### src/rtl/kf_stream_decoder.sv
// ============================================================================
// kf_stream_decoder
// ----------------------------------------------------------------------------
// Purpose:
//   Turns a KryoFlux-format stream byte sequence back into flux intervals and
//   out-of-band (OOB) events. This is the decode counterpart of the stream
//   encoder. It is used on the host-to-device write path and in loopback
//   self-test. Stream-position fields carried in OOB blocks can be
//   cross-checked against a locally kept count of non-OOB bytes.
//
// Configuration macro:
//   KF_DEC_POS_CHECK_EN - when defined, builds the OOB stream-position
//                         comparator that drives pos_error. When undefined,
//                         pos_error is tied low.
//
// Parameters:
//   FLUX_W           width of the decoded flux interval (must be >= 17 so
//                    that one Ovl16 step of 0x10000 fits)
//
// Ports:
//   clk              system clock
//   rst_n            asynchronous active-low reset
//   dec_clear        synchronous clear: back to HDR, counters and flags zeroed
//   in_data[7:0]     stream byte
//   in_valid         stream byte valid
//   in_ready         byte accepted when in_valid && in_ready
//   flux_out_data    decoded flux interval, in sample clocks
//   flux_out_valid   flux word valid, held until accepted
//   flux_out_ready   downstream accept
//   oob_valid        one-cycle pulse when an OOB block completes
//   oob_type         OOB type byte
//   oob_len          OOB payload size
//   oob_word0..2     little-endian words from payload bytes 0-3, 4-7, 8-11
//   stream_position  count of non-OOB bytes accepted (wraps mod 2^32)
//   index_count      number of Index OOBs seen (wraps mod 2^16)
//   stream_done      EOF OOB received
//   pos_error        sticky: OOB position field disagreed with local count
//   ovf_error        sticky: flux accumulator overflow (output saturated)
//
// State table:
//   state        | meaning
//   S_HDR        | waiting for a block header byte
//   S_F2_LO      | Flux2: waiting for the low byte
//   S_F3_HI      | Flux3: waiting for the high byte
//   S_F3_LO      | Flux3: waiting for the low byte
//   S_NOP        | Nop2/Nop3: skipping r_skip filler bytes
//   S_OOB_TYPE   | OOB: waiting for the type byte
//   S_OOB_SZ_LO  | OOB: waiting for the size low byte
//   S_OOB_SZ_HI  | OOB: waiting for the size high byte
//   S_OOB_PAY    | OOB: consuming payload bytes
//   S_DONE       | EOF seen: every byte is discarded until clear/reset
// ============================================================================
module kf_stream_decoder #(
    parameter int FLUX_W = 32
) (
    input  logic              clk,
    input  logic              rst_n,
    input  logic              dec_clear,
    input  logic [7:0]        in_data,
    input  logic              in_valid,
    output logic              in_ready,
    output logic [FLUX_W-1:0] flux_out_data,
    output logic              flux_out_valid,
    input  logic              flux_out_ready,
    output logic              oob_valid,
    output logic [7:0]        oob_type,
    output logic [15:0]       oob_len,
    output logic [31:0]       oob_word0,
    output logic [31:0]       oob_word1,
    output logic [31:0]       oob_word2,
    output logic [31:0]       stream_position,
    output logic [15:0]       index_count,
    output logic              stream_done,
    output logic              pos_error,
    output logic              ovf_error
);

    typedef enum logic [3:0] {
        S_HDR,
        S_F2_LO,
        S_F3_HI,
        S_F3_LO,
        S_NOP,
        S_OOB_TYPE,
        S_OOB_SZ_LO,
        S_OOB_SZ_HI,
        S_OOB_PAY,
        S_DONE
    } state_t;

    localparam logic [FLUX_W:0] OVL_STEP = (FLUX_W+1)'(32'h0001_0000);
    localparam logic [7:0]      T_EOF    = 8'h0D;

    state_t            r_state;
    logic [2:0]        r_hdr_lo;
    logic [7:0]        r_f3_hi;
    logic [1:0]        r_skip;
    logic [FLUX_W-1:0] r_ovl_acc;
    logic              r_ovl_sat;
    logic [7:0]        r_cur_type;
    logic [7:0]        r_len_lo;
    logic [15:0]       r_cur_len;
    logic [15:0]       r_pay_cnt;
    logic [31:0]       r_cur_w0;
    logic [31:0]       r_cur_w1;
    logic [31:0]       r_cur_w2;

    logic [FLUX_W-1:0] r_flux_data;
    logic              r_flux_valid;
    logic              r_oob_valid;
    logic [7:0]        r_oob_type;
    logic [15:0]       r_oob_len;
    logic [31:0]       r_oob_w0;
    logic [31:0]       r_oob_w1;
    logic [31:0]       r_oob_w2;
    logic [31:0]       r_stream_position;
    logic [15:0]       r_index_count;
    logic              r_stream_done;
    logic              r_pos_error;
    logic              r_ovf_error;

    logic              w_accept;
    logic              w_flux_fire;
    logic [15:0]       w_flux_val;
    logic [FLUX_W:0]   w_sum;
    logic [FLUX_W:0]   w_ovl_sum;
    logic              w_pos_inc;
    logic [31:0]       w_w0;
    logic [31:0]       w_w1;
    logic [31:0]       w_w2;
    logic [15:0]       w_done_len;
    logic              w_oob_done;
    logic              w_eof_done;
    logic              w_pos_mismatch;

    // A pending flux word that is not being taken this cycle blocks input;
    // a clear cycle also refuses the byte so it cannot leak past the clear.
    assign in_ready = rst_n && !(r_flux_valid && !flux_out_ready) && !dec_clear;
    assign w_accept = in_valid && in_ready;

    always_comb begin
        w_flux_fire = 1'b0;
        w_flux_val  = 16'h0000;
        if (w_accept) begin
            case (r_state)
                S_HDR: begin
                    if (in_data >= 8'h0E) begin
                        w_flux_fire = 1'b1;
                        w_flux_val  = {8'h00, in_data};
                    end
                end
                S_F2_LO: begin
                    w_flux_fire = 1'b1;
                    w_flux_val  = {5'b00000, r_hdr_lo, in_data};
                end
                S_F3_LO: begin
                    w_flux_fire = 1'b1;
                    w_flux_val  = {r_f3_hi, in_data};
                end
                default: ;
            endcase
        end
    end

    // One spare bit catches a carry out of the FLUX_W-wide result.
    assign w_sum     = {1'b0, r_ovl_acc} + (FLUX_W+1)'(w_flux_val);
    assign w_ovl_sum = {1'b0, r_ovl_acc} + OVL_STEP;

    always_comb begin
        w_pos_inc = 1'b0;
        if (w_accept) begin
            case (r_state)
                S_HDR:                               w_pos_inc = (in_data != 8'h0D);
                S_F2_LO, S_F3_HI, S_F3_LO, S_NOP:    w_pos_inc = 1'b1;
                default:                             w_pos_inc = 1'b0;
            endcase
        end
    end

    // Shadow payload words with the byte currently on in_data merged in, so a
    // completing payload byte is visible in the published words.
    always_comb begin
        w_w0 = r_cur_w0;
        w_w1 = r_cur_w1;
        w_w2 = r_cur_w2;
        if (r_state == S_OOB_PAY && r_pay_cnt < 16'd12) begin
            case (r_pay_cnt[3:2])
                2'd0:    w_w0[{r_pay_cnt[1:0], 3'b000} +: 8] = in_data;
                2'd1:    w_w1[{r_pay_cnt[1:0], 3'b000} +: 8] = in_data;
                default: w_w2[{r_pay_cnt[1:0], 3'b000} +: 8] = in_data;
            endcase
        end
    end

    assign w_done_len = (r_state == S_OOB_SZ_HI) ? {in_data, r_len_lo} : r_cur_len;

    assign w_eof_done = w_accept && (r_state == S_OOB_SZ_HI) && (r_cur_type == T_EOF);
    assign w_oob_done = w_accept && (r_cur_type != T_EOF) &&
                        (((r_state == S_OOB_SZ_HI) && ({in_data, r_len_lo} == 16'h0000)) ||
                         ((r_state == S_OOB_PAY) && (r_pay_cnt == r_cur_len - 16'd1)));

`ifdef KF_DEC_POS_CHECK_EN
    // OOB bytes never advance the position, so the registered count is the
    // position the block refers to.
    assign w_pos_mismatch = w_oob_done &&
                            (r_cur_type == 8'h01 || r_cur_type == 8'h02 || r_cur_type == 8'h03) &&
                            (w_done_len >= 16'd4) && (w_w0 != r_stream_position);
`else
    assign w_pos_mismatch = 1'b0;
`endif

    always_ff @(posedge clk or negedge rst_n) begin
        if (!rst_n) begin
            r_state           <= S_HDR;
            r_hdr_lo          <= '0;
            r_f3_hi           <= '0;
            r_skip            <= '0;
            r_ovl_acc         <= '0;
            r_ovl_sat         <= 1'b0;
            r_cur_type        <= '0;
            r_len_lo          <= '0;
            r_cur_len         <= '0;
            r_pay_cnt         <= '0;
            r_cur_w0          <= '0;
            r_cur_w1          <= '0;
            r_cur_w2          <= '0;
            r_flux_data       <= '0;
            r_flux_valid      <= 1'b0;
            r_oob_valid       <= 1'b0;
            r_oob_type        <= '0;
            r_oob_len         <= '0;
            r_oob_w0          <= '0;
            r_oob_w1          <= '0;
            r_oob_w2          <= '0;
            r_stream_position <= '0;
            r_index_count     <= '0;
            r_stream_done     <= 1'b0;
            r_pos_error       <= 1'b0;
            r_ovf_error       <= 1'b0;
        end else if (dec_clear) begin
            r_state           <= S_HDR;
            r_hdr_lo          <= '0;
            r_f3_hi           <= '0;
            r_skip            <= '0;
            r_ovl_acc         <= '0;
            r_ovl_sat         <= 1'b0;
            r_cur_type        <= '0;
            r_len_lo          <= '0;
            r_cur_len         <= '0;
            r_pay_cnt         <= '0;
            r_cur_w0          <= '0;
            r_cur_w1          <= '0;
            r_cur_w2          <= '0;
            r_flux_data       <= '0;
            r_flux_valid      <= 1'b0;
            r_oob_valid       <= 1'b0;
            r_oob_type        <= '0;
            r_oob_len         <= '0;
            r_oob_w0          <= '0;
            r_oob_w1          <= '0;
            r_oob_w2          <= '0;
            r_stream_position <= '0;
            r_index_count     <= '0;
            r_stream_done     <= 1'b0;
            r_pos_error       <= 1'b0;
            r_ovf_error       <= 1'b0;
        end else begin
            r_oob_valid <= 1'b0;

            if (r_flux_valid && flux_out_ready) begin
                r_flux_valid <= 1'b0;
            end
            // A new word may land in the same cycle the old one is taken.
            if (w_flux_fire) begin
                r_flux_valid <= 1'b1;
                if (w_sum[FLUX_W] || r_ovl_sat) begin
                    r_flux_data <= '1;
                    r_ovf_error <= 1'b1;
                end else begin
                    r_flux_data <= w_sum[FLUX_W-1:0];
                end
                r_ovl_acc <= '0;
                r_ovl_sat <= 1'b0;
            end

            if (w_pos_inc) begin
                r_stream_position <= r_stream_position + 32'd1;
            end

            if (w_accept) begin
                case (r_state)
                    S_HDR: begin
                        if (in_data <= 8'h07) begin
                            r_hdr_lo <= in_data[2:0];
                            r_state  <= S_F2_LO;
                        end else if (in_data == 8'h09) begin
                            r_skip  <= 2'd1;
                            r_state <= S_NOP;
                        end else if (in_data == 8'h0A) begin
                            r_skip  <= 2'd2;
                            r_state <= S_NOP;
                        end else if (in_data == 8'h0B) begin
                            // Saturate the accumulator once it has carried out.
                            r_ovl_acc <= w_ovl_sum[FLUX_W-1:0];
                            if (w_ovl_sum[FLUX_W]) begin
                                r_ovl_sat <= 1'b1;
                            end
                        end else if (in_data == 8'h0C) begin
                            r_state <= S_F3_HI;
                        end else if (in_data == 8'h0D) begin
                            r_state <= S_OOB_TYPE;
                        end
                    end
                    S_F2_LO: r_state <= S_HDR;
                    S_F3_HI: begin
                        r_f3_hi <= in_data;
                        r_state <= S_F3_LO;
                    end
                    S_F3_LO: r_state <= S_HDR;
                    S_NOP: begin
                        r_skip <= r_skip - 2'd1;
                        if (r_skip == 2'd1) begin
                            r_state <= S_HDR;
                        end
                    end
                    S_OOB_TYPE: begin
                        r_cur_type <= in_data;
                        r_pay_cnt  <= '0;
                        r_cur_w0   <= '0;
                        r_cur_w1   <= '0;
                        r_cur_w2   <= '0;
                        r_state    <= S_OOB_SZ_LO;
                    end
                    S_OOB_SZ_LO: begin
                        r_len_lo <= in_data;
                        r_state  <= S_OOB_SZ_HI;
                    end
                    S_OOB_SZ_HI: begin
                        r_cur_len <= {in_data, r_len_lo};
                        if (r_cur_type == T_EOF) begin
                            r_state <= S_DONE;
                        end else if ({in_data, r_len_lo} == 16'h0000) begin
                            r_state <= S_HDR;
                        end else begin
                            r_state <= S_OOB_PAY;
                        end
                    end
                    S_OOB_PAY: begin
                        r_cur_w0  <= w_w0;
                        r_cur_w1  <= w_w1;
                        r_cur_w2  <= w_w2;
                        r_pay_cnt <= r_pay_cnt + 16'd1;
                        if (r_pay_cnt == r_cur_len - 16'd1) begin
                            r_state <= S_HDR;
                        end
                    end
                    S_DONE:  r_state <= S_DONE;
                    default: r_state <= S_HDR;
                endcase
            end

            if (w_oob_done) begin
                r_oob_valid <= 1'b1;
                r_oob_type  <= r_cur_type;
                r_oob_len   <= w_done_len;
                r_oob_w0    <= w_w0;
                r_oob_w1    <= w_w1;
                r_oob_w2    <= w_w2;
                if (r_cur_type == 8'h02) begin
                    r_index_count <= r_index_count + 16'd1;
                end
            end

            // EOF ignores its size field and reports an empty payload.
            if (w_eof_done) begin
                r_oob_valid   <= 1'b1;
                r_oob_type    <= r_cur_type;
                r_oob_len     <= '0;
                r_oob_w0      <= '0;
                r_oob_w1      <= '0;
                r_oob_w2      <= '0;
                r_stream_done <= 1'b1;
            end

            if (w_pos_mismatch) begin
                r_pos_error <= 1'b1;
            end
        end
    end

    assign flux_out_data   = r_flux_data;
    assign flux_out_valid  = r_flux_valid;
    assign oob_valid       = r_oob_valid;
    assign oob_type        = r_oob_type;
    assign oob_len         = r_oob_len;
    assign oob_word0       = r_oob_w0;
    assign oob_word1       = r_oob_w1;
    assign oob_word2       = r_oob_w2;
    assign stream_position = r_stream_position;
    assign index_count     = r_index_count;
    assign stream_done     = r_stream_done;
    assign ovf_error       = r_ovf_error;

`ifdef KF_DEC_POS_CHECK_EN
    assign pos_error = r_pos_error;
`else
    assign pos_error = 1'b0;
`endif

endmodule

### config.mk
export PLATFORM = ihp-sg13g2
export DESIGN_NAME = kf_stream_decoder
export DESIGN_NICKNAME = d
export VERILOG_FILES = /design/src/rtl/kf_stream_decoder.sv
export SDC_FILE = /design/constraint.sdc
export NUM_CORES = 1
export LEC_CHECK = 0
export BUFFER_PORTS_ARGS = -buffer_cell sg13g2_buf_2
export CAP_MARGIN = 20
export CORE_MARGIN = 25
export CORE_UTILIZATION = 35
export DETAILED_ROUTE_END_ITERATION = 7
export RECOVER_POWER = 25
export SLEW_MARGIN = 20
export SYNTH_ARGS = -nofsm -noshare
export SYNTH_HDL_FRONTEND = slang
export SYNTH_SLANG_ARGS = --single-unit
### constraint.sdc
create_clock -name clk -period 2.96 [get_ports clk]
set_input_delay 0.444 -clock clk [delete_from_list [all_inputs] [get_ports clk]]
set_output_delay 0.444 -clock clk [all_outputs]
set_load 0.02 [all_outputs]
# Word-level counts from Yosys, hierarchy flattened
# Cells that the tools add are included.
[word_totals]
regBits = 398
[op_classes]
eq_ne = 27
magnitude_cmp = 3
n_reduce_logical = 48
mux = 115
add_sub_neg = 8
shifts = 2
[op_table]
columns = ["op", "count"]
rows = [
  ["$mux 32", 34],
  ["$mux 16", 12],
  ["$pmux 32 s2", 3],
  ["$mux 8", 13],
  ["$bwmux 32", 3],
  ["$eq 8x4->1 const B", 6],
  ["$mux 4", 12],
  ["$pmux 16 s3", 1],
  ["$add 32x16->33", 1],
  ["$add 32x17->33 const B", 1],
  ["$add 16x1->16 const B", 2],
  ["$add 32x1->32 const B", 1],
  ["$pmux 16 s2", 1],
  ["$pmux 4 s8", 1],
  ["$shift 8x7->32 const A", 1],
  ["$shiftx 8x7->32", 1],
  ["$reduce_bool 2->1", 12],
  ["$mux 1", 23],
  ["$eq 16x16->1", 1],
  ["$eq 4x3->1 const B", 4],
  ["$logic_not 16->1", 1],
  ["$lt 16x4->1 const B", 1],
  ["$ne 8x4->1 const B", 2],
  ["$sub 16x1->16 const B", 1],
  ["30 further kinds", 65],
]

# Logic depth before layout (Yosys ltp)
# Gate-level depths: netlist of the first run.
[depth]
word_depth = 16
mapped_depth = 20
mapped_depth_nobuf = 12

# Least setup slack after synthesis of the first run
# Ideal clock, no wire load.
[synth_timing]
path_type = "input-to-reg"
startpoint = "input port in_data[5]"
endpoint = "register r_flux_data[17] (netlist: flux_out_data[17])"
n_path_buf = 8
cell_stages = 20
slack_ps = 449
arrival_time_ps = 2385
setup_time_ps = 126
path_cell_list = "buf_8 > or4_1 > buf_4 > a221oi_1 > buf_4 > nor2_2 > buf_8 > and2_1 > a221oi_1 > or3_1 > buf_8 > a21o_1 > buf_2 > a21oi_1 > o21ai_1 > buf_2 > nand2_2 > buf_4 > a221oi_1 > o21ai_1"
[synth_between]
elab_chain_cells = 9
elab_cells_between_ends = 13
[synth_rtl]
columns = ["element", "line_no", "source"]
rows = [
  ["start: declaration", "59", "input logic [7:0] in_data,"],
  ["$ge 8x4->1", "147", "if (in_data >= 8'h0E) begin"],
  ["$mux 8", "147", ""],
  ["$pmux 16 s3", "145", "case (r_state)"],
  ["$mux 16", "144", "if (w_accept) begin"],
  ["$add 32x16->33", "166", "assign w_sum = {1'b0, r_ovl_acc} + (FLUX_W+1)'(w_flux_val);"],
  ["$logic_or 1x1->1", "276", "if (w_sum[FLUX_W] || r_ovl_sat) begin"],
  ["$mux 32", "276", ""],
  ["$mux 32", "274", "if (w_flux_fire) begin"],
  ["$mux 32", "240", "end else if (dec_clear) begin"],
  ["end signal: assignment", "280", "r_flux_data <= w_sum[FLUX_W-1:0];"],
  ["end: declaration", "108", "logic [FLUX_W-1:0] r_flux_data;"],
]
# Parallel ways exist; a longest one is shown, timed or not. The select of a mux whose other input is x is not followed.
# A chain may end at the register's enable or synchronous reset.

# Final worst setup path of the first run
[layout_timing]
startpoint = "register r_cur_len[3]"
endpoint = "register r_oob_w1[24] (netlist: oob_word1[24])"
[layout_between]
elab_chain_cells = 6
[layout_rtl]
columns = ["element", "line_no", "source"]
rows = [
  ["start: declaration", "102", "logic [15:0] r_cur_len;"],
  ["start signal: assignment", "339", "r_cur_len <= {in_data, r_len_lo};"],
  ["$sub 16x1->16", "200", "((r_state == S_OOB_PAY) && (r_pay_cnt == r_cur_len - 16'd1)));"],
  ["$eq 16x16->1", "200", ""],
  ["$logic_and 1x1->1", "200", ""],
  ["$logic_or 1x1->1", "199", "(((r_state == S_OOB_SZ_HI) && ({in_data, r_len_lo} == 16'h0000)) ||"],
  ["$logic_and 1x1->1", "198", "assign w_oob_done = w_accept && (r_cur_type != T_EOF) &&"],
  ["$reduce_bool 3->1 (no line)", "-", ""],
  ["end signal: assignment", "367", "r_oob_w1 <= w_w1;"],
  ["end: declaration", "114", "logic [31:0] r_oob_w1;"],
]
# Every way passes these cells.

==> results of run 1 <==
[what timing repair did]
item	in CTS	in global routing
pin swaps	0	2
endpoints found under the setup margin	4	39
gates resized for setup	1	6
setup buffers	0	3
[through the flow]
| stage | worst slack (ps) | power (W) | instance area (um2) | util (%) | TNS [ps] |
|---|---|---|---|---|---|
| floorplan | 449 | 0.00763 | 38800 | - | 0 |
| global placement | 43.8 | 0.00780 | 40300 | 36.9 | 0 |
| detailed placement | -31.0 | 0.00781 | 40300 | 36.9 | -136 |
| CTS | 30.8 | 0.0127 | 43200 | 39.6 | 0 |
| global route | 30.2 | 0.0129 | 42900 | 39.3 | 0 |
| finish | 212 | 0.0126 | 42900 | 39.3 | 0 |
[power breakdown]
group	switching [W]	internal (W)	total (W)
Combinational	0.000288	0.0000931	0.000381
Clock	0.00166	0.00319	0.00486
Sequential	0.0000279	0.00734	0.00737
[registers in the layout (all words and copies together), names as in the netlist, 8 cells and up]
register,cells
r_pay_cnt,16
r_f3_hi,8
index_count,16
r_len_lo,8
oob_type,8
r_cur_w1,32
oob_word1,32
r_cur_w0,32
oob_word2,32
oob_len,16
r_cur_w2,32
r_cur_type,8
r_cur_len,16
oob_word0,32
stream_position,32
flux_out_data,32
r_ovl_acc,32
[final timing paths]
kind / startpoint / to / slack (ps) / cells after the start
min in group asynchronous: rst_n / oob_len[8]$_DFFE_PN0P_ / 750 / 2
hold reg to reg: oob_word2[6]$_DFFE_PN0P_ / oob_word2[6]$_DFFE_PN0P_ / 280 / 2
hold / removal: oob_word2[6]$_DFFE_PN0P_ / oob_word2[6]$_DFFE_PN0P_ / 280 / 2
setup / recovery: r_cur_len[3]$_DFFE_PN0P_ / oob_word1[24]$_DFFE_PN0P_ / 210 / 14
setup reg to reg: r_cur_len[3]$_DFFE_PN0P_ / oob_word1[24]$_DFFE_PN0P_ / 210 / 14
max in group asynchronous: rst_n / index_count[4]$_DFFE_PN0P_ / 790 / 8
[Yosys cell counts, types with 2 or more instances]
cell type / instances / share of area (%)
a21o_1: 20 / 0.66
a21oi_1: 201 / 4.7
a221oi_1: 14 / 0.52
a22oi_1: 68 / 1.9
and2_1: 78 / 1.8
and3_1: 13 / 0.43
and4_1: 15 / 0.56
buf_1: 235 / 4.4
buf_2: 34 / 0.80
buf_4: 24 / 0.90
buf_8: 10 / 0.61
dfrbpq_1: 398 / 50
inv_1: 79 / 1.1
mux2_1: 28 / 1.3
nand2_1: 424 / 7.9
nand2_2: 2 / 0.056
nand2b_1: 22 / 0.51
nand3_1: 69 / 1.6
nand3b_1: 7 / 0.23
nand4_1: 34 / 0.96
nor2_1: 155 / 2.9
nor2_2: 5 / 0.14
nor2b_1: 95 / 2.2
nor3_1: 30 / 0.70
nor3_2: 6 / 0.25
nor4_1: 15 / 0.42
nor4_2: 4 / 0.22
o21ai_1: 266 / 6.2
or2_1: 16 / 0.37
or3_1: 7 / 0.23
or4_1: 9 / 0.34
xnor2_1: 63 / 2.4
xor2_1: 57 / 2.1
[layer usage]
layer	routed length (um)	track usage, %
Metal5	48	0
Metal4	2170	0.0681
Metal3	40400	12.6
Metal2	46000	18.6
[critical path, stage by stage, from the launching register on]
cell and delay (ps):
dfrbpq_1 230, or4_1 280, or4_1 270, nor3_2 180, mux2_1 200, nand2b_1 70, and4_1 170, nand4_1 170
o21ai_1 130, nand3_1 140, buf_2 160, buf_1 160, buf_1 170, buf_2 160, o21ai_1 120
[area by class of cell]
type                            count  area share [%]
Clock buffer                       65            6.87
Clock inverter                      1          0.0169
Inverter                           79            1.00
Multi-Input combinational cell   1726            37.8
Sequential cell                   398            45.4
Tie cell                            1          0.0169
Timing Repair Buffer              507            8.84
[logic make-up after synthesis]
family                 share of synthesized area (%)
AO/OA/AOI/OAI                                   14.1
other                                         0.0187
XOR/XNOR                                        4.49
multiplexers                                    1.31
buffers and inverters                           7.81
flip-flops                                      50.3
AND/OR/NAND/NOR                                 22.0
[cell usage in the layout (no fill, tap or decap), types with 16 or more instances in the layout]
master    netlist  final
buf_1         235    474
a22oi_1        68     68
nand3_1        69     69
a21o_1         20     20
xnor2_1        63     63
a21oi_1       201    201
buf_16          0     66
nor3_1         30     30
nand4_1        34     34
nor2b_1        95     94
inv_1          79     79
buf_2          34     29
nand2b_1       22     22
nand2_1       424    424
and2_1         78     78
or2_1          16     16
mux2_1         28     28
nor2_1        155    155
o21ai_1       266    266
xor2_1         57     57
dfrbpq_1      398    398
==> results.toml, run 1 <==
[clock_network]
cts_tree = "built"
clock_sinks = 398
clkLatencyLatePin_ps = 290
hold_buffers = 0
cts_buffers = 59
path_clk_slew_ps = 30
cts_root_buffer = "buf_16"
h-tree-depth = 3
cts_max_path_buffers = 3

[final_layout]
drive_gt1_share_pct = 4.32
fin_nets = 2785
ff_latch_area_mm2 = 0.0195
fillers = 6832
num_antenna_cells = 0
multi_input_area_mm2 = 0.0162
stdcell_count = 2777
area_growth_syn_to_layout_pct = 10.7

[die]
core_area_mm2 = 0.109
n_tap_cell = 0
ioPinCount = 219
die_x_um = 383
fp.dieH_um = 383
rows = 87
start_util_pct = 35.5
die_area_mm2 = 0.147

[timing]
rsz0062_at_grt = "false"
fmaxAchievable_mhz = 364
finClkSkew_ps = 10.1
post-route-min-period_ps = 2750
finalHoldViolations = 0
maxSlewHeadroom_pct = 78.6
drv_fanout = 0
slew_viol_final = 0
fin_crit_sh_pct = 92.8
setup_viol = 0
worstMarginPinSlew_ps = 538
hold_slack_ps = 278

[grt]
grt_pass1_vias = 18482
overflow = 0
grt_pass1_wl_um = 135000
antenna_found_initial = 0
grt_max_degree = 9
gr-usage-all-layers_pct = 7.67

[flow_run]
maxCapViolCount = 0

[synth]
seq_area_frac_synth_pct = 50.3
syn_avg_cell_area_um2 = 15.5
ys_types = 37
ys_seq_elements = 398
yosys_warnings = 1
syn_area_mm2 = 0.0388
ys.flop_type = "dfrbpq_1"
syn_inst = 2507
synth_nets = 2520

[drt]
post_drt_via_cell_ratio = 6.53
drt-pass1-iter-count = 5
routed_wl_um = 88600
wl_per_cell_um = 31.9
first_iter_violations = 1148
drc = 0
ant_nets = 0
vias = 18131

[status]
status = "complete, no violations"

[placement]
dp_hpwl_um = 69400
io_buffers = 217
gp_congestion = 0.522
place_inst = 2708

[setup_path]
critPathMaxFanout = 8
startpoint_type = "flop"
critical_path_class = "reg -> reg"
required_ps = 3110
worst_setup_path_end_kind = "flop"
crit_arrival_ps = 2900

[power]
powerDensity_mw_per_mm2 = 294
ir_drop_v = 0.00444
leakage_nw = 4340

[hold_path]
hold_class = "reg -> reg"
Note: power is estimated with default switching activity, not from simulation.
==> inputs of run 2 (changes only) <==
- PLACE_DENSITY: unset -> 0.64
==> run 2 against run 1 <==
  * Design area down 0.12%
  * Die area unchanged
  * Highest routed layer unchanged
  * Critical path depth unchanged
  * Flip-flop and latch count unchanged
  * Power down 0.10%
  * Via count up 0.19%
  * Non-clock buffer count unchanged
==> results.toml, run 2 (synthesis results as in run 1) <==
[placement]
place_inst = 2705
gp_congestion = 0.532
io_buffers = 217
dp_hpwl_um = 69200
placed_cell_area_mm2 = 0.0402

[drt]
drc = 0
vias = 18166
drt-pass1-iter-count = 5
drt-metal2-wl_um = 46700
wl_per_cell_um = 31.7
routed_wl_um = 88100
first_iter_violations = 1026
metal4_length_um = 2800
ant_nets = 0
metal3_length_um = 38500
post_drt_via_cell_ratio = 6.54
top_layer_used = "Metal5"

[timing]
slew_viol_final = 0
finClkSkew_ps = 12.9
setup_viol = 0
worstMarginPinSlew_ps = 531
fmaxAchievable_mhz = 357
finalHoldViolations = 0
rsz0062_at_grt = "false"
tns_ps = 0
maxSlewHeadroom_pct = 78.8
drv_fanout = 0
fin_crit_sh_pct = 94.5
hold_slack_ps = 280
post-route-min-period_ps = 2800

[setup_path]
reg2reg_setup_slack_ps = 160
path_cells = "or4_1 > or4_1 > nor3_2 > mux2_1 > nand2b_1 > and4_1 > nand4_1 > o21ai_1 > nand3_1 > buf_4 > buf_1 > buf_1 > buf_1 > o21ai_1"
path_buf_inv = 4
critical_path_class = "reg -> reg"
r2r_end = "oob_word0[31]$_DFFE_PN0P_"
required_ps = 3110
crit_arrival_ps = 2950
slowest_stage = "or4_1"
cp_top_family = "simple AND/OR/NAND/NOR gates"
worst_setup_path_end_kind = "flop"
cpMostUsedCell = "buf_1"
worst_r2r_path_depth = 14
critPathMaxFanout = 7
worst_path_largest_cell_delay_ps = 280
reg2reg_from = "r_cur_len[2]$_DFFE_PN0P_"
startpoint_type = "flop"

[grt]
grt_max_degree = 9
antenna_found_initial = 0
grt_pass1_vias = 18365
overflow = 0
grt_pass1_wl_um = 134000
gr-usage-all-layers_pct = 7.64

[clock_network]
path_clk_slew_ps = 20
hold_buffers = 0
clkLatencyLatePin_ps = 290
cts_max_path_buffers = 3
cts_buffers = 59
clock_sinks = 398
cts_root_buffer = "buf_16"
cts_tree = "built"
h-tree-depth = 3

[final_layout]
final_cell_mix = "buf_1 (480), nand2_1 (424), dfrbpq_1 (398)"
fin_nets = 2785
fin_util_pct = 39.2
final_common_cell = "buf_1"
stdcell_count = 2777
fin_area_mm2 = 0.0429
num_antenna_cells = 0
drive_gt1_share_pct = 4.07
area_growth_syn_to_layout_pct = 10.6
fillers = 6844

[die]
rows = 87
core_area_mm2 = 0.109
n_tap_cell = 0
fp.dieH_um = 383
ioPinCount = 219
die_area_mm2 = 0.147
die_x_um = 383
start_util_pct = 35.5

[hold_path]
hold_class = "reg -> reg"
hp-start = "oob_word1[27]$_DFFE_PN0P_"
min_to = "oob_word1[27]$_DFFE_PN0P_"
holdPathStages = 2

[flow_run]
maxCapViolCount = 0

[power]
leakage_nw = 4350
ir_drop_v = 0.00731
powerDensity_mw_per_mm2 = 294

[status]
status = "complete, no violations"
run 2: cell types whose count changed in the layout (fill, tap and decap cells not counted):
cell / delta
buf_16: -1
nor2b_1: +1
buf_2: -5
buf_1: +6
nor2b_2: -1
run 2: report_power, final:
| group | switching [W] | internal, W |
|---|---|---|
| registers | 0.0000275 | 0.00734 |
| clock network | 0.00165 | 0.00319 |
| logic | 0.000287 | 0.0000898 |
| total | 0.00197 | 0.0106 |
run 2: final cells by class:
cell class | instances | area, um2 | share of cell area (%)
Inverter | 79 | 430 | 1.00
Clock buffer | 65 | 2950 | 6.88
Timing Repair Buffer | 507 | 3740 | 8.74
Sequential cell | 398 | 19500 | 45.5
Tie cell | 1 | 7.26 | 0.0169
Clock inverter | 1 | 7.26 | 0.0169
Multi-Input combinational cell | 1726 | 16200 | 37.9
run 2: worst max-delay path by stage:
stage | start | to | slack (ps) | cells after the start
final | r_cur_len[2]$_DFFE_PN0P_ | oob_word0[31]$_DFFE_PN0P_ | 160 | 14
after global routing | r_cur_len[2]$_DFFE_PN0P_ | oob_word2[1]$_DFFE_PN0P_ | 10 | 14
after CTS | r_cur_len[2]$_DFFE_PN0P_ | oob_word2[6]$_DFFE_PN0P_ | 7 | 14
after detailed placement | r_cur_len[2]$_DFFE_PN0P_ | oob_word2[1]$_DFFE_PN0P_ | 40 | 14
after global placement | r_cur_len[2]$_DFFE_PN0P_ | oob_word2[5]$_DFFE_PN0P_ | 70 | 14
after floorplan | in_data[5] | flux_out_data[17]$_DFFE_PN0P_ | 450 | 20
run 2: worst register-to-register path: stages (launching register included):
cell      delay, ps
dfrbpq_1        260
or4_1           280
or4_1           260
nor3_2          160
mux2_1          200
nand2b_1         70
and4_1          180
nand4_1         170
o21ai_1         150
nand3_1         190
buf_4           170
buf_1           150
buf_1           140
buf_1           150
o21ai_1         140
run 2: through the flow:
step	total power (W)	setup WS, ps
6_report	0.0126	162
5_1_grt	0.0129	12.9
4_1_cts	0.0127	6.78
3_5_place_dp	0.00781	37.3
3_3_place_gp	0.00780	70.3
2_1_floorplan	0.00763	449
run 2: repair_timing:
action | in CTS | in global routing
resized for setup | 0 | 1
setup buffers | 0 | 6
endpoints found under the setup margin | 0 | 61
run 2: layer usage:
| metal | global-route usage [%] | vias up |
|---|---|---|
| Metal1 | - | 9135 |
| Metal2 | 19.2 | 8549 |
| Metal3 | 11.9 | 472 |
| Metal4 | 0.145 | 10 |
| Metal5 | 0 | - |
==> inputs of run 3 (changes only) <==
--- a/config.mk
+++ b/config.mk
@@ -10,5 +10,5 @@
 export CORE_MARGIN = 25
-export CORE_UTILIZATION = 35
+export CORE_UTILIZATION = 60
 export DETAILED_ROUTE_END_ITERATION = 7
-export PLACE_DENSITY = 0.64
+export PLACE_DENSITY = 0.94
 export RECOVER_POWER = 25
==> constraint.sdc (replaced) <==
create_clock -name clk -period 2.96 [get_ports clk]
set_input_delay 0.888 -clock clk [delete_from_list [all_inputs] [get_ports clk]]
set_output_delay 0.888 -clock clk [all_outputs]
set_load 0.02 [all_outputs]
==> run 3 against run 2 <==
  * Register-to-register slack worse by 50 ps
  * Clock skew rose by 1.7 ps
  * Clock power down 6.4%
  * Clock-buffer cell count unchanged
  * Utilization rose by 29 points
  * Combinational power is 3% higher
  * First-iteration DRC count is 96% higher
  * Largest cell class unchanged
  * Non-clock buffer count is 48 higher
==> results.toml, run 3 (synthesis results as in run 1) <==
[clock_network]
clock_sinks = 398
clkLatencyLatePin_ps = 350
h-tree-depth = 3
cts_tree = "built"
cts_max_path_buffers = 3
path_clk_slew_ps = 30
cts_root_buffer = "buf_8"
cts_buffers = 59

[setup_path]
required_ps = 3160
startpoint_type = "flop"
critPathMaxFanout = 8
critical_path_class = "reg -> reg"
worst_setup_path_end_kind = "flop"
crit_arrival_ps = 3040

[placement]
dp_slack_ps = -233
io_buffers = 217
dp_hpwl_um = 67000
gp_congestion = 0.574

[timing]
setup_viol = 0
finClkSkew_ps = 14.6
post-route-min-period_ps = 2850
fin_crit_sh_pct = 96.2
worstMarginPinSlew_ps = 607
maxSlewHeadroom_pct = 75.8
setup_slack_ps = 111
tns_ps = 0
fmaxAchievable_mhz = 351
rsz0062_at_grt = "false"
drv_fanout = 0
slew_viol_final = 0
finalHoldViolations = 0

[grt]
antenna_found_initial = 0
grt_max_degree = 9
grt_pass1_wl_um = 140000
grt_pass1_vias = 19341
overflow = 0
gr-usage-all-layers_pct = 12.6

[final_layout]
fin_util_pct = 68.3
ff_latch_area_mm2 = 0.0195
final_common_cell = "buf_1"
fin_nets = 2833
multi_input_area_mm2 = 0.0162
area_growth_syn_to_layout_pct = 11.4
fillers = 2716
num_antenna_cells = 0
drive_gt1_share_pct = 5.59
final_cell_mix = "buf_1 (485), nand2_1 (424), dfrbpq_1 (398)"

[flow_run]
maxCapViolCount = 0

[die]
ioPinCount = 219
start_util_pct = 61.3
die_area_mm2 = 0.0925
die_x_um = 304
fp.dieH_um = 304
rows = 66
core_area_mm2 = 0.0632
n_tap_cell = 0

[power]
ir_drop_v = 0.00531
power.total_w = 0.0123
powerDensity_mw_per_mm2 = 285
leakage_nw = 1560

[drt]
wl_per_cell_um = 32.6
ant_nets = 0
vias = 20452
drt-pass1-iter-count = 5
first_iter_violations = 2007
post_drt_via_cell_ratio = 7.24
routed_wl_um = 92000
drc = 0

[status]
status = "complete, no violations"

[hold_path]
hold_class = "reg -> reg"
run 3: worst max-delay path, stage by stage, from the launching register on:
cell and delay, ps:
dfrbpq_1 270, or4_1 300, or4_1 290, nor3_2 200, mux2_1 200, nand2b_1 80
and4_1 180, nand4_1 200, o21ai_1 140, nand3_1 130, buf_2 200, buf_2 160
buf_1 170, o21ai_1 170
run 3: worst paths after layout:
path | from | endpoint | slack (ps) | cells past startpoint
worst max-delay path | r_cur_len[1]$_DFFE_PN0P_ | oob_word0[15]$_DFFE_PN0P_ | 110 | 13
worst min-delay path | oob_word2[12]$_DFFE_PN0P_ | oob_word2[12]$_DFFE_PN0P_ | 280 | 2
worst max register to register | r_cur_len[1]$_DFFE_PN0P_ | oob_word0[15]$_DFFE_PN0P_ | 110 | 13
worst min register to register | oob_word2[12]$_DFFE_PN0P_ | oob_word2[12]$_DFFE_PN0P_ | 280 | 2
max in group asynchronous | rst_n | oob_word1[6]$_DFFE_PN0P_ | 540 | 8
min in group asynchronous | rst_n | oob_word1[21]$_DFFE_PN0P_ | 930 | 2
run 3: metrics by stage:
stage	instances	cell area, um2	hold slack, ps
after global placement	2754	40700	273
after detailed placement	2754	40700	276
after CTS	2820	43400	286
after global routing	2825	43200	290
after floorplan	2507	38800	265
final	2825	43200	281
run 3: power by group:
| group | internal [W] | switching, W |
|---|---|---|
| clock | 0.00295 | 0.00158 |
| combinational | 0.0000954 | 0.000291 |
| sequential | 0.00733 | 0.0000296 |
run 3: metal layers:
layer / track usage (%) / wire length, um / vias to the layer above
Metal5: 0 / 150 / -
Metal4: 2.32 / 11000 / 39
Metal3: 17.5 / 36300 / 1512
Metal2: 32.3 / 44600 / 9663
Metal1: - / - / 9238
run 3: final cells by class:
class / count / share of cell area [%]
Clock buffer: 65 / 6.37
Tie cell: 1 / 0.0168
Multi-Input combinational cell: 1726 / 37.6
Sequential cell: 398 / 45.2
Inverter: 79 / 0.996
Clock inverter: 1 / 0.0168
Timing Repair Buffer: 555 / 9.83
run 3: what timing repair did:
item,4_1_cts,5_1_grt
setup buffers,0,5
setup endpoints to repair,0,66
endpoints found under the hold margin,0,0
hold buffers,0,0
gates resized for setup,0,3
